`src/rtl/prog_seq_ctr_pkg.sv`:
```
// Shared types and helpers for the program-counter / fetch sequencer.
// The FSM states, the ProgSel width rule and the entry-address mapping live here.
package prog_seq_pkg;

    typedef enum logic [1:0] {
        IDLE   = 2'd0,
        LOAD   = 2'd1,
        RUN    = 2'd2,
        HALTED = 2'd3
    } state_e;

    // A single resident program still needs a 1-bit select port.
    function automatic int psel_width(input int num_progs);
        return (num_progs > 1) ? $clog2(num_progs) : 1;
    endfunction

    localparam int DEF_NUM_PROGS = 4;
    localparam int PSEL_W        = psel_width(DEF_NUM_PROGS);

    function automatic logic [31:0] entry_addr(input int unsigned idx, input int unsigned stride);
        return 32'(idx * stride);
    endfunction

endpackage

```
`src/rtl/prog_seq_ctr_ret_stack.sv`:
```
// Return-address LIFO. Push when full and pop when empty are ignored;
// the top entry is presented combinationally on dout.
module ret_stack #(
    parameter int W     = 10,
    parameter int DEPTH = 4
) (
    input  logic         Clk,
    input  logic         Reset_n,
    input  logic         clr,
    input  logic         push,
    input  logic         pop,
    input  logic [W-1:0] din,
    output logic [W-1:0] dout,
    output logic         full,
    output logic         empty
);

    localparam int SPW = $clog2(DEPTH + 1);

    logic [SPW-1:0] sp;
    logic [W-1:0]   mem [DEPTH];

    assign full  = (sp == SPW'(DEPTH));
    assign empty = (sp == '0);

    always_ff @(posedge Clk or negedge Reset_n) begin
        if (!Reset_n)
            sp <= '0;
        else if (clr)
            sp <= '0;
        else if (push && !full)
            sp <= sp + 1'b1;
        else if (pop && !empty)
            sp <= sp - 1'b1;
    end

    // Storage carries no reset: only entries below sp are ever read.
    always_ff @(posedge Clk) begin
        if (push && !full && !clr) begin
            for (int i = 0; i < DEPTH; i++)
                if (sp == SPW'(i))
                    mem[i] <= din;
        end
    end

    always_comb begin
        dout = '0;
        for (int i = 0; i < DEPTH; i++)
            if (sp == SPW'(i + 1))
                dout = mem[i];
    end

endmodule

```
`src/rtl/prog_seq_ctr.sv`:
```
// Program counter / instruction-fetch sequencer with program select,
// jumps, relative branches and a hardware call/return stack.
module prog_seq_ctr
    import prog_seq_pkg::*;
#(
    parameter int L           = 10,
    parameter int NUM_PROGS   = 4,
    parameter int PROG_STRIDE = 256,
    parameter int STACK_DEPTH = 4
) (
    input  logic                             Clk,
    input  logic                             Reset_n,
    input  logic                             Start,
    input  logic [psel_width(NUM_PROGS)-1:0] ProgSel,
    input  logic                             Stall,
    input  logic                             Jump,
    input  logic                             Branch,
    input  logic                             IsEqual,
    input  logic                             Call,
    input  logic                             Ret,
    input  logic                             Halt,
    input  logic [L-1:0]                     Target,
    output logic [L-1:0]                     ProgCtr,
    output logic                             Running,
    output logic                             Done,
    output logic                             StackErr
);

    if (PROG_STRIDE * (NUM_PROGS - 1) >= 2 ** L) begin : g_bad_cfg
        $error("prog_seq_ctr: last program entry does not fit in L address bits");
    end
    if (STACK_DEPTH < 1) begin : g_bad_depth
        $error("prog_seq_ctr: STACK_DEPTH must be at least 1");
    end

    state_e       state_q, state_d;
    logic [L-1:0] pc_d, pc_inc, entry;
    logic         err_d;
    logic         push, pop, clr;
    logic [L-1:0] stk_top;
    logic         stk_full, stk_empty;

    assign pc_inc = ProgCtr + 1'b1;
    assign entry  = L'(entry_addr(32'(ProgSel), 32'(PROG_STRIDE)));

    ret_stack #(
        .W     (L),
        .DEPTH (STACK_DEPTH)
    ) u_ret_stack (
        .Clk     (Clk),
        .Reset_n (Reset_n),
        .clr     (clr),
        .push    (push),
        .pop     (pop),
        .din     (pc_inc),
        .dout    (stk_top),
        .full    (stk_full),
        .empty   (stk_empty)
    );

    always_ff @(posedge Clk or negedge Reset_n) begin
        if (!Reset_n) begin
            state_q  <= IDLE;
            ProgCtr  <= '0;
            StackErr <= 1'b0;
            Running  <= 1'b0;
            Done     <= 1'b0;
        end else begin
            state_q  <= state_d;
            ProgCtr  <= pc_d;
            StackErr <= err_d;
            Running  <= (state_d == RUN);
            Done     <= (state_d == HALTED);
        end
    end

    // Start overrides everything in every state; each sampled Start reloads the entry.
    always_comb begin
        state_d = state_q;
        pc_d    = ProgCtr;
        err_d   = StackErr;
        push    = 1'b0;
        pop     = 1'b0;
        clr     = 1'b0;
        if (Start) begin
            state_d = LOAD;
            pc_d    = entry;
            err_d   = 1'b0;
            clr     = 1'b1;
        end else begin
            case (state_q)
                IDLE: begin
                end
                LOAD: begin
                    state_d = RUN;
                end
                RUN: begin
                    if (Halt) begin
                        state_d = HALTED;
                    end else if (Stall) begin
                    end else if (Ret) begin
                        if (stk_empty) begin
                            err_d = 1'b1;
                            pc_d  = pc_inc;
                        end else begin
                            pop  = 1'b1;
                            pc_d = stk_top;
                        end
                    end else if (Call) begin
                        pc_d = Target;
                        if (stk_full)
                            err_d = 1'b1;
                        else
                            push = 1'b1;
                    end else if (Jump) begin
                        pc_d = Target;
                    end else if (Branch && IsEqual) begin
                        // Unsigned L-bit add is the two's-complement offset add mod 2**L.
                        pc_d = ProgCtr + Target;
                    end else begin
                        pc_d = pc_inc;
                    end
                end
                HALTED: begin
                end
                default: state_d = IDLE;
            endcase
        end
    end

endmodule

```
`config.mk`:
```
export PLATFORM = ihp-sg13g2
export DESIGN_NAME = prog_seq_ctr
export DESIGN_NICKNAME = d
export VERILOG_FILES = /design/src/rtl/prog_seq_ctr_pkg.sv /design/src/rtl/prog_seq_ctr_ret_stack.sv /design/src/rtl/prog_seq_ctr.sv
export SDC_FILE = /design/constraint.sdc
export NUM_CORES = 1
export LEC_CHECK = 0
export ABC_AREA = 1
export BUFFER_PORTS_ARGS = -buffer_cell sg13g2_buf_2
export CORE_AREA = 18 18 134 137
export DETAILED_ROUTE_END_ITERATION = 7
export DIE_AREA = 0 0 152 155
export PLACE_DENSITY_LB_ADDON = 0.05
export SYNTH_ARGS = -nofsm -noshare
export SYNTH_HDL_FRONTEND = slang
export SYNTH_SLANG_ARGS = --single-unit
```
`constraint.sdc`:
```
create_clock -name Clk -period 2.2 [get_ports Clk]
set_clock_uncertainty 0.1 [all_clocks]
set_input_delay 0.11 -clock Clk [delete_from_list [all_inputs] [get_ports Clk]]
set_output_delay 0.11 -clock Clk [all_outputs]
set_load 0.01 [all_outputs]
```
==> reports/qor.yml, run 1 <==
status:
  status: "finished with violations"
  violations: "fanout limit"
critical_path:
  path_max_fanout: 5
  path_class: "register to register"
  worstPathCellList: "nand2_2 > nor2_2 > inv_1 > nor2_2 > nand3_1 > nor2_1 > inv_1 > nor2_2 > nand2_2 > xor2_1 > inv_2 > nand2_1 > nand3_1 > a221oi_1 > a21oi_2"
  critPathTopFamily: "simple AND/OR/NAND/NOR gates"
  path_buf_inv: 3
  worst_ep_arrival_time_ns: 1.99
  startpoint_type: "register"
  timing.critical_path.slowest_stage_cell: "dfrbpq_1"
  max_stage_delay_ns: 0.26
  path_common_cell: "nor2_2"
  required_ns: 2.30
  critPathCaptureType: "register"
sta:
  final_hold_viol_count: 0
  drv_fanout: 1
  fin_crit_ns: 1.89
  slew_headroom_pct: 83.3
  rsz0062_at_grt: "no"
  tns_ns: 0
  worst_pin_slew_ns: 0.419
  setup_viol: 0
  whs_ns: 0.0198
  fmax_mhz: 528
  period_share_pct: 86.0
  maxSlewViolCount: 0
place:
  gp_congestion: 0.483
  place_hpwl_um: 9030
  port_buffers: 34
  place_area_sq_um: 6520
run:
  maxCapViolCount: 0
synthesis:
  synth_area_per_cell_sq_um: 14.6
  yosysWarnings: 1
  syn_area_sq_um: 5890
  ys_ff_latch: 58
  yosysSeqAreaShare_pct: 48.2
  yosys.area.top_type: "dfrbpq_1"
  syn_inst: 403
  ys_top_cells_by_area: "dfrbpq_1, nand2_1, a21oi_1, a22oi_1, nor2_1"
  ys_types: 27
  synth.top_cell.area_share_pct: 48.2
  synth_ff_type: "dfrbpq_1"
clocking:
  cts_resized: 0
  cts_buffer_depth: 2
  cts_hold_buf: 7
  clk_pin_slew_ns: 0.03
  cts_buffers: 17
  h-tree-depth: 4
  root_buffer: "buf_4"
  clock_sinks: 58
  cts_tree: "built"
  postCtsSetupBuffers: 0
  clock_latency_ns: 0.33
global_route:
  grt_pass1_vias: 3025
  grt_max_degree: 17
  gr-total-overflow: 0
  grt_first_pass_wirelength_um: 18700
  grt_use_total_pct: 7.07
  antenna_found_initial: 0
final_layout:
  final_area_sq_um: 7060
  drive_gt1_share_pct: 15.6
  final_common_cell: "nand2_1"
  syn_to_final_growth_pct: 19.8
  antenna_cells: 0
  nets: 531
  layout_common_cells: "nand2_1, dfrbpq_1, inv_1, nor2_1, tiehi"
die:
  die_w_um: 152
  start_util_pct: 43.5
  die_area_sq_um: 23600
  n_tap_cell: 0
  io_pins: 35
  core_area_sq_um: 13600
  num_rows: 31
  die_h_um: 155
route:
  dr_wl_metal4_um: 209
  via_per_inst: 5.74
  drt_iter0_markers: 163
  wl_metal2_um: 6000
  vias: 2947
  routedWlPerCell_um: 23.2
  wl_um: 11900
  dr.pass1.iters: 4
  dr_wl_metal3_um: 5700
  antenna_left: 0
  drc: 0
worst_hold_path:
  hold_path.class: "input pin to register"
pwr:
  power.density_nw_per_um2: 393
  ir_drop_mv: 5.91
  p_leak_nw: 436
  power_mw: 2.77
tightest hold or removal path, delay by kind of cell:
family / cells / cell delay (ns)
AOI/OAI and AO/OA: 3 / 0.22
buffers and inverters: 1 / 0.07
sequential cells by signal (all words and copies together), names as in the netlist:
signal,count
u_ret_stack.sp,3
Running,1
state_q,2
Done,1
StackErr,1
u_ret_stack.mem,40
ProgCtr,10
final timing paths:
kind                                                 startpoint                              end  slack (ns)  cells past startpoint
worst min register to register  u_ret_stack.mem[3][2]$_DFFE_PP_  u_ret_stack.mem[3][2]$_DFFE_PP_        0.19                      2
worst max register to register           ProgCtr[0]$_DFFE_PN0P_           ProgCtr[9]$_DFFE_PN0P_        0.31                     15
max in group asynchronous                               Reset_n                   Done$_DFF_PN0_        1.23                      4
worst min-delay path                                  Target[3]           ProgCtr[3]$_DFFE_PN0P_        0.02                      4
min in group asynchronous                               Reset_n           ProgCtr[5]$_DFFE_PN0P_        0.27                      2
worst max-delay path                     ProgCtr[0]$_DFFE_PN0P_           ProgCtr[9]$_DFFE_PN0P_        0.31                     15
report_power, final:
group          switching (mW)  internal, mW
clock network           0.322         0.555
logic                   0.217         0.124
registers              0.0396          1.51
total                   0.579          2.19
final cells by class:
type / count / area (sq um)
Fill cell: 816 / 6500
Clock buffer: 17 / 392
Inverter: 38 / 209
Clock inverter: 6 / 32.7
Sequential cell: 58 / 2840
Timing Repair Buffer: 65 / 597
Tie cell: 40 / 290
Multi-Input combinational cell: 289 / 2700
logic make-up after synthesis:
logic type | after synthesis | synth area share (%)
flip-flops | 58 | 48.2
other | 1 | 0.123
AND/OR/NAND/NOR | 158 | 22.2
buffers and inverters | 55 | 5.91
AO/OA/AOI/OAI | 115 | 19.6
XOR/XNOR | 16 | 3.94
synthesized netlist by cell type (all sizes together) (4+ instances only):
cell,instances
nand2,83
dfrbpq,58
nor2,47
a21oi,40
inv,38
a22oi,32
o21ai,32
buf,17
nand3,13
xor2,9
a21o,7
xnor2,7
a221oi,4
nor3,4
layer usage:
layer / part of all wire, % / GRT usage, %
Metal3: 48 / 11.8
Metal4: 1.8 / 0
Metal5: 0 / 0
Metal2: 50 / 17.2
per-stage QoR:
stage | utilization (%) | instances | setup slack, ns
CTS | 52.1 | 513 | 0.290
finish | 52.1 | 513 | 0.307
global route | 52.1 | 513 | 0.101
detailed placement | 48.1 | 483 | 0.359
global placement | 48.1 | 483 | 0.337
floorplan | - | 442 | 0.518
(Power assumes the default switching activity.)
==> run 2: changes to the inputs <==
--- a/config.mk
+++ b/config.mk
@@ -7,9 +7,9 @@
 export LEC_CHECK = 0
 export ABC_AREA = 1
 export BUFFER_PORTS_ARGS = -buffer_cell sg13g2_buf_2
-export CORE_AREA = 18 18 134 137
+export CORE_AREA = 18 18 119 122
 export DETAILED_ROUTE_END_ITERATION = 7
-export DIE_AREA = 0 0 152 155
+export DIE_AREA = 0 0 137 140
 export PLACE_DENSITY_LB_ADDON = 0.05
 export SYNTH_ARGS = -nofsm -noshare
 export SYNTH_HDL_FRONTEND = slang
==> reports/qor.yml, run 2 (same netlist as run 1, synthesis figures left out) <==
clocking:
  postCtsSetupBuffers: 0  # unchanged
  cts_tree: "built"
  cts_buffer_depth: 2  # unchanged
  cts_resized: 0  # unchanged
  clock_latency_ns: 0.33  # about the same
  root_buffer: "buf_4"
  h-tree-depth: 4  # unchanged
  cts_buffers: 17  # unchanged
  cts_hold_buf: 6  # -1
  clock_sinks: 58  # unchanged
  clk_pin_slew_ns: 0.03  # about the same
pwr:
  combPwrFrac_pct: 12.3  # about the same
  p_leak_nw: 230  # -47%
  pwr-share-clk_pct: 31.4  # -0.2 points
  power.density_nw_per_um2: 391  # -0.53%
  internal_power_mw: 2.19  # about the same
  seqPwrFrac_pct: 56.4  # +0.4 points
  switching_power_mw: 0.560  # -3.3%
  sw_frac_of_total_pct: 20.4  # -0.54 points
  ir_drop_mv: 5.17  # -12%
sta:
  worst_slack_ns: 0.315  # +0.00744 ns
  period_share_pct: 85.7  # -0.34 points
  setup_viol: 0  # unchanged
  slew_headroom_pct: 79.5  # -3.8 points
  tns_ns: 0  # unchanged
  worst_pin_slew_ns: 0.514  # +0.0952 ns
  drv_fanout: 1  # unchanged
  fmax_mhz: 530  # +0.39%
  fin_crit_ns: 1.89  # -0.00744 ns
  final_hold_viol_count: 0  # unchanged
  rsz0062_at_grt: "no"
  maxSlewViolCount: 0  # unchanged
worst_hold_path:
  min_to: "ProgCtr[9]$_DFFE_PN0P_"
  hp-start: "Target[9]"
  whs_path_depth: 5  # +1
  hold_path.class: "input pin to register"
global_route:
  gr-total-overflow: 0  # unchanged
  grt_max_degree: 17  # unchanged
  grt_pass1_vias: 3126  # +3.3%
  grt_use_total_pct: 8.47  # +1.4 points
  antenna_found_initial: 0  # unchanged
  grt_first_pass_wirelength_um: 18300  # -2.0%
critical_path:
  path_class: "register to register"
  r2r_cells: 15  # unchanged
  max_stage_delay_ns: 0.25  # about the same
  crit_path_start: "ProgCtr[1]$_DFFE_PN0P_"
  r2r_end: "ProgCtr[9]$_DFFE_PN0P_"
  worstPathCellList: "nand2_2 > nor2_2 > inv_1 > nor2_2 > nand3_1 > nor2_1 > inv_1 > nor2_2 > nand2_2 > xor2_1 > inv_2 > nand2_1 > nand3_1 > a221oi_1 > a21oi_2"
  path_max_fanout: 6  # +1
  worst_ep_arrival_time_ns: 2.00  # about the same
  critPathCaptureType: "register"
  r2r_start: "ProgCtr[1]$_DFFE_PN0P_"
  startpoint_type: "register"
  path_common_cell: "nor2_2"
  required_ns: 2.31  # about the same
  timing.critical_path.slowest_stage_cell: "dfrbpq_1"
  ff2ff_setup_slack_ns: 0.31  # about the same
place:
  place_hpwl_um: 8840  # -2.1%
  placed_cells: 483  # unchanged
  dp_slack_ns: 0.365  # +0.00545 ns
  port_buffers: 34  # unchanged
  gp_congestion: 0.509  # +5.6%
  place_area_sq_um: 6520  # unchanged
route:
  routedWlPerCell_um: 22.1  # -4.9%
  via_per_inst: 5.90  # +2.7%
  drc: 0  # unchanged
  drt_iter0_markers: 200  # +23%
  antenna_left: 0  # unchanged
  dr.pass1.iters: 4  # unchanged
  wl_um: 11300  # -5.1%
  vias: 3020  # +2.5%
die:
  start_util_pct: 57.6  # +14 points
  core_area_sq_um: 10200  # -24%
  die_h_um: 140  # -9.7%
  io_pins: 35  # unchanged
  die_w_um: 137  # -9.9%
  num_rows: 27  # -13%
  die_area_sq_um: 19200  # -19%
  n_tap_cell: 0  # unchanged
final_layout:
  nets: 530  # -0.19%
  fillCellCount: 535  # -34%
  final_area_sq_um: 7040  # -0.23%
  final_common_cell: "nand2_1"
  top_regs: "u_ret_stack.mem x40, ProgCtr x10, u_ret_stack.sp x3"
  top_register: "u_ret_stack.mem"
  drive_gt1_share_pct: 15.6  # +0.030 points
  largest_register_ffs: 40  # unchanged
  stdcell_count: 512  # -0.19%
  antenna_cells: 0  # unchanged
  syn_to_final_growth_pct: 19.5
  layout_common_cells: "nand2_1, dfrbpq_1, inv_1, nor2_1, tiehi"
status:
  violations: "fanout limit"
  status: "finished with violations"
run:
  maxCapViolCount: 0  # unchanged
## run 2: changes by cell type in the layout (fill, tap and decap cells not counted), sizes merged
cell         previous run  this run
dlygate4sd3             7         6
## run 2: worst max path at each step
stage / cells after the start / to
final: 15 / ProgCtr[9]$_DFFE_PN0P_
after CTS: 23 / ProgCtr[9]$_DFFE_PN0P_
after global placement: 23 / ProgCtr[9]$_DFFE_PN0P_
after global routing: 23 / ProgCtr[9]$_DFFE_PN0P_
after detailed placement: 23 / ProgCtr[9]$_DFFE_PN0P_
after floorplan: 16 / ProgCtr[9]$_DFFE_PN0P_
## run 2: metrics by stage
stage               power (mW)  hold WS (ns)  utilization [%]
finish                    2.75        0.0146             68.8
global route              2.86       0.00117             68.8
CTS                       2.76      0.000357             68.8
detailed placement        1.89         0.173             63.7
global placement          1.88         0.168             63.7
floorplan                 1.78         0.107                -
## run 2: power by group through the flow
stage / Sequential, mW / Combinational (mW) / Clock (mW)
floorplan: 1.56 / 0.220 / 0
global placement: 1.56 / 0.322 / 0
detailed placement: 1.56 / 0.328 / 0
CTS: 1.55 / 0.337 / 0.873
global route: 1.56 / 0.379 / 0.923
finish: 1.55 / 0.338 / 0.863
## run 2: area by class of cell
type | instances | area, sq um | area share [%]
sequential | 58 | 2840 | 40.4
multi-input combinational | 289 | 2700 | 38.3
timing repair buffer | 64 | 581 | 8.25
clock buffer | 17 | 392 | 5.57
tie | 40 | 290 | 4.12
inverter | 38 | 209 | 2.96
clock inverter | 6 | 32.7 | 0.464
## run 2: critical path, delay by kind of cell (launching register included)
kind,cells,cell delay (ns)
and+or+nand+nor,9,0.70
AOI/OAI and AO/OA,2,0.27
DFF,1,0.25
xor gates and xnor gates,1,0.25
buffers and inverters,3,0.21
## run 2: layer usage
layer   share of wire (%)  global-route usage (%)  vias to the layer above  wire (um)
Metal2                 51                    20.7                     1386       5730
Metal3                 46                    14.0                       55       5240
Metal1                  -                       -                     1577          -
Metal4                2.8                       0                        2        311
Metal5               0.11                       0                        -         12
==> run 3: changes to the inputs <==
--- a/config.mk
+++ b/config.mk
@@ -7,9 +7,11 @@
 export LEC_CHECK = 0
 export ABC_AREA = 1
 export BUFFER_PORTS_ARGS = -buffer_cell sg13g2_buf_2
-export CORE_AREA = 18 18 119 122
+export CELL_PAD_IN_SITES_DETAIL_PLACEMENT = 1
+export CELL_PAD_IN_SITES_GLOBAL_PLACEMENT = 2
+export CORE_AREA = 18 18 144 147
 export DETAILED_ROUTE_END_ITERATION = 7
-export DIE_AREA = 0 0 137 140
+export DIE_AREA = 0 0 162 165
 export PLACE_DENSITY_LB_ADDON = 0.05
 export SYNTH_ARGS = -nofsm -noshare
 export SYNTH_HDL_FRONTEND = slang
==> reports/qor.yml, run 3 (same netlist as run 1, synthesis figures left out) <==
die:
  start_util_pct: 37.6  # -20 points
  die_area_sq_um: 26700  # +39%
  die_h_um: 165  # +18%
  io_pins: 35  # unchanged
  num_rows: 33  # +22%
  die_w_um: 162  # +18%
  core_area_sq_um: 15700  # +53%
  n_tap_cell: 0  # unchanged
critical_path:
  startpoint_type: "register"
  required_ns: 2.31  # about the same
  path_max_fanout: 4  # -2
  max_stage_delay_ns: 0.25  # about the same
  path_class: "register to register"
  critPathCaptureType: "register"
  worst_ep_arrival_time_ns: 1.94  # -0.06 ns
  crit_path_start: "ProgCtr[0]$_DFFE_PN0P_"
  timing.critical_path.slowest_stage_cell: "dfrbpq_1"
  path_common_cell: "nor2_2"
  r2r_start: "ProgCtr[0]$_DFFE_PN0P_"
  worstPathCellList: "nand2_2 > nor2_2 > inv_1 > nor2_2 > nand3_1 > nor2_1 > inv_1 > nor2_2 > nand2_2 > xor2_1 > inv_2 > nand2_1 > nand3_1 > a221oi_1 > a21oi_2"
sta:
  drv_fanout: 1  # unchanged
  period_share_pct: 83.5  # -2.1 points
  fmax_mhz: 544  # +2.6%
  setup_viol: 0  # unchanged
  maxSlewViolCount: 0  # unchanged
  slew_headroom_pct: 86.8  # +7.3 points
  fin_crit_ns: 1.84  # -0.0470 ns
  tns_ns: 0  # unchanged
  worst_pin_slew_ns: 0.330  # -0.184 ns
  whs_ns: 0.0220  # +0.00738 ns
  final_hold_viol_count: 0  # unchanged
  rsz0062_at_grt: "no"
clocking:
  cts_resized: 0  # unchanged
  root_buffer: "buf_4"
  cts_buffer_depth: 2  # unchanged
  cts_tree: "built"
  clk_pin_slew_ns: 0.03  # about the same
  clock_sinks: 58  # unchanged
  h-tree-depth: 4  # unchanged
  clock_latency_ns: 0.33  # about the same
  cts_buffers: 17  # unchanged
final_layout:
  final_area_sq_um: 7090  # +0.67%
  final_common_cell: "nand2_1"
  top_register: "u_ret_stack.mem"
  stdcell_count: 516  # +0.78%
  nets: 534  # +0.75%
  antenna_cells: 0  # unchanged
  syn_to_final_growth_pct: 20.3
  layout_common_cells: "nand2_1, dfrbpq_1, inv_1, nor2_1, tiehi"
  drive_gt1_share_pct: 15.9  # +0.27 points
  utilization_pct: 45.2  # -24 points
  fillCellCount: 1132  # +110%
  largest_register_ffs: 40  # unchanged
  top_regs: "u_ret_stack.mem x40, ProgCtr x10, u_ret_stack.sp x3"
route:
  wl_um: 12700  # +12%
  dr.pass1.iters: 4  # unchanged
  routedWlPerCell_um: 24.5  # +11%
  vias: 2939  # -2.7%
  drc: 0  # unchanged
  antenna_left: 0  # unchanged
  drt_iter0_markers: 98  # -51%
  via_per_inst: 5.70  # -3.4%
place:
  place_area_sq_um: 6550  # +0.47%
  place_hpwl_um: 10200  # +16%
  port_buffers: 34  # unchanged
  placed_cells: 486  # +0.62%
  gp_congestion: 0.442  # -13%
status:
  status: "finished with violations"
  violations: "fanout limit"
pwr:
  ir_drop_mv: 5.01  # -3.1%
  power.density_nw_per_um2: 391  # about the same
  p_leak_nw: 521  # +130%
worst_hold_path:
  hp-start: "Target[7]"
  hold_path.class: "input pin to register"
global_route:
  gr-total-overflow: 0  # unchanged
  grt_pass1_vias: 3209  # +2.7%
  grt_use_total_pct: 6.81  # -1.7 points
  antenna_found_initial: 0  # unchanged
  grt_max_degree: 17  # unchanged
  grt_first_pass_wirelength_um: 20200  # +10%
run:
  maxCapViolCount: 0  # unchanged
## run 3: cell types whose count changed in the layout (fill, tap and decap cells not counted)
cell / previous run / this run
buf_4: 1 / 2
dlygate4sd3_1: 6 / 7
buf_2: 34 / 35
buf_1: 24 / 25
## run 3: worst paths after layout
| check | end | slack, ns | cells after the start |
|---|---|---|---|
| worst min-delay path | ProgCtr[7]$_DFFE_PN0P_ | 0.02 | 5 |
| max in group asynchronous | Running$_DFF_PN0_ | 1.42 | 3 |
| worst max-delay path | ProgCtr[9]$_DFFE_PN0P_ | 0.36 | 15 |
| worst max register to register | ProgCtr[9]$_DFFE_PN0P_ | 0.36 | 15 |
| min in group asynchronous | ProgCtr[8]$_DFFE_PN0P_ | 0.28 | 2 |
| worst min register to register | u_ret_stack.mem[3][7]$_DFFE_PP_ | 0.19 | 2 |
## run 3: where the power goes
part / switching (mW) / total (mW) / internal (mW)
clock network: 0.316 / 0.871 / 0.555
logic: 0.220 / 0.345 / 0.125
registers: 0.0391 / 1.55 / 1.51
total: 0.575 / 2.77 / 2.19
## run 3: layout make-up
| cell class | count | area, sq um | share of cell area (%) |
|---|---|---|---|
| sequential | 58 | 2840 | 40.1 |
| clock inverter | 6 | 32.7 | 0.461 |
| multi-input combinational | 289 | 2700 | 38.0 |
| tie | 40 | 290 | 4.10 |
| clock buffer | 17 | 392 | 5.53 |
| timing repair buffer | 68 | 628 | 8.86 |
| inverter | 38 | 209 | 2.94 |
## run 3: metrics by stage
| stage | worst slack [ns] | power [mW] |
|---|---|---|
| floorplan | 0.518 | 1.78 |
| global placement | 0.360 | 1.90 |
| detailed placement | 0.348 | 1.91 |
| CTS | 0.332 | 2.80 |
| global route | 0.150 | 2.89 |
| finish | 0.362 | 2.77 |
## run 3: routing by layer
metal,track usage (%),wire (um)
Metal2,16.3,6570
Metal3,11.5,6050
Metal5,0,0
Metal4,0,31
## run 3: critical path: cells and delay by family, from the launching register on
kind / cells / cell delay (ns)
buf+inv: 3 / 0.19
flops: 1 / 0.25
simple gates: 9 / 0.76
compound gates: 2 / 0.29
xor+xnor: 1 / 0.12
## run 3: timing repair
action                                 in CTS  in global routing
hold buffers                                7                  0
setup buffers                               0                  0
endpoints found under the hold margin      15                  0
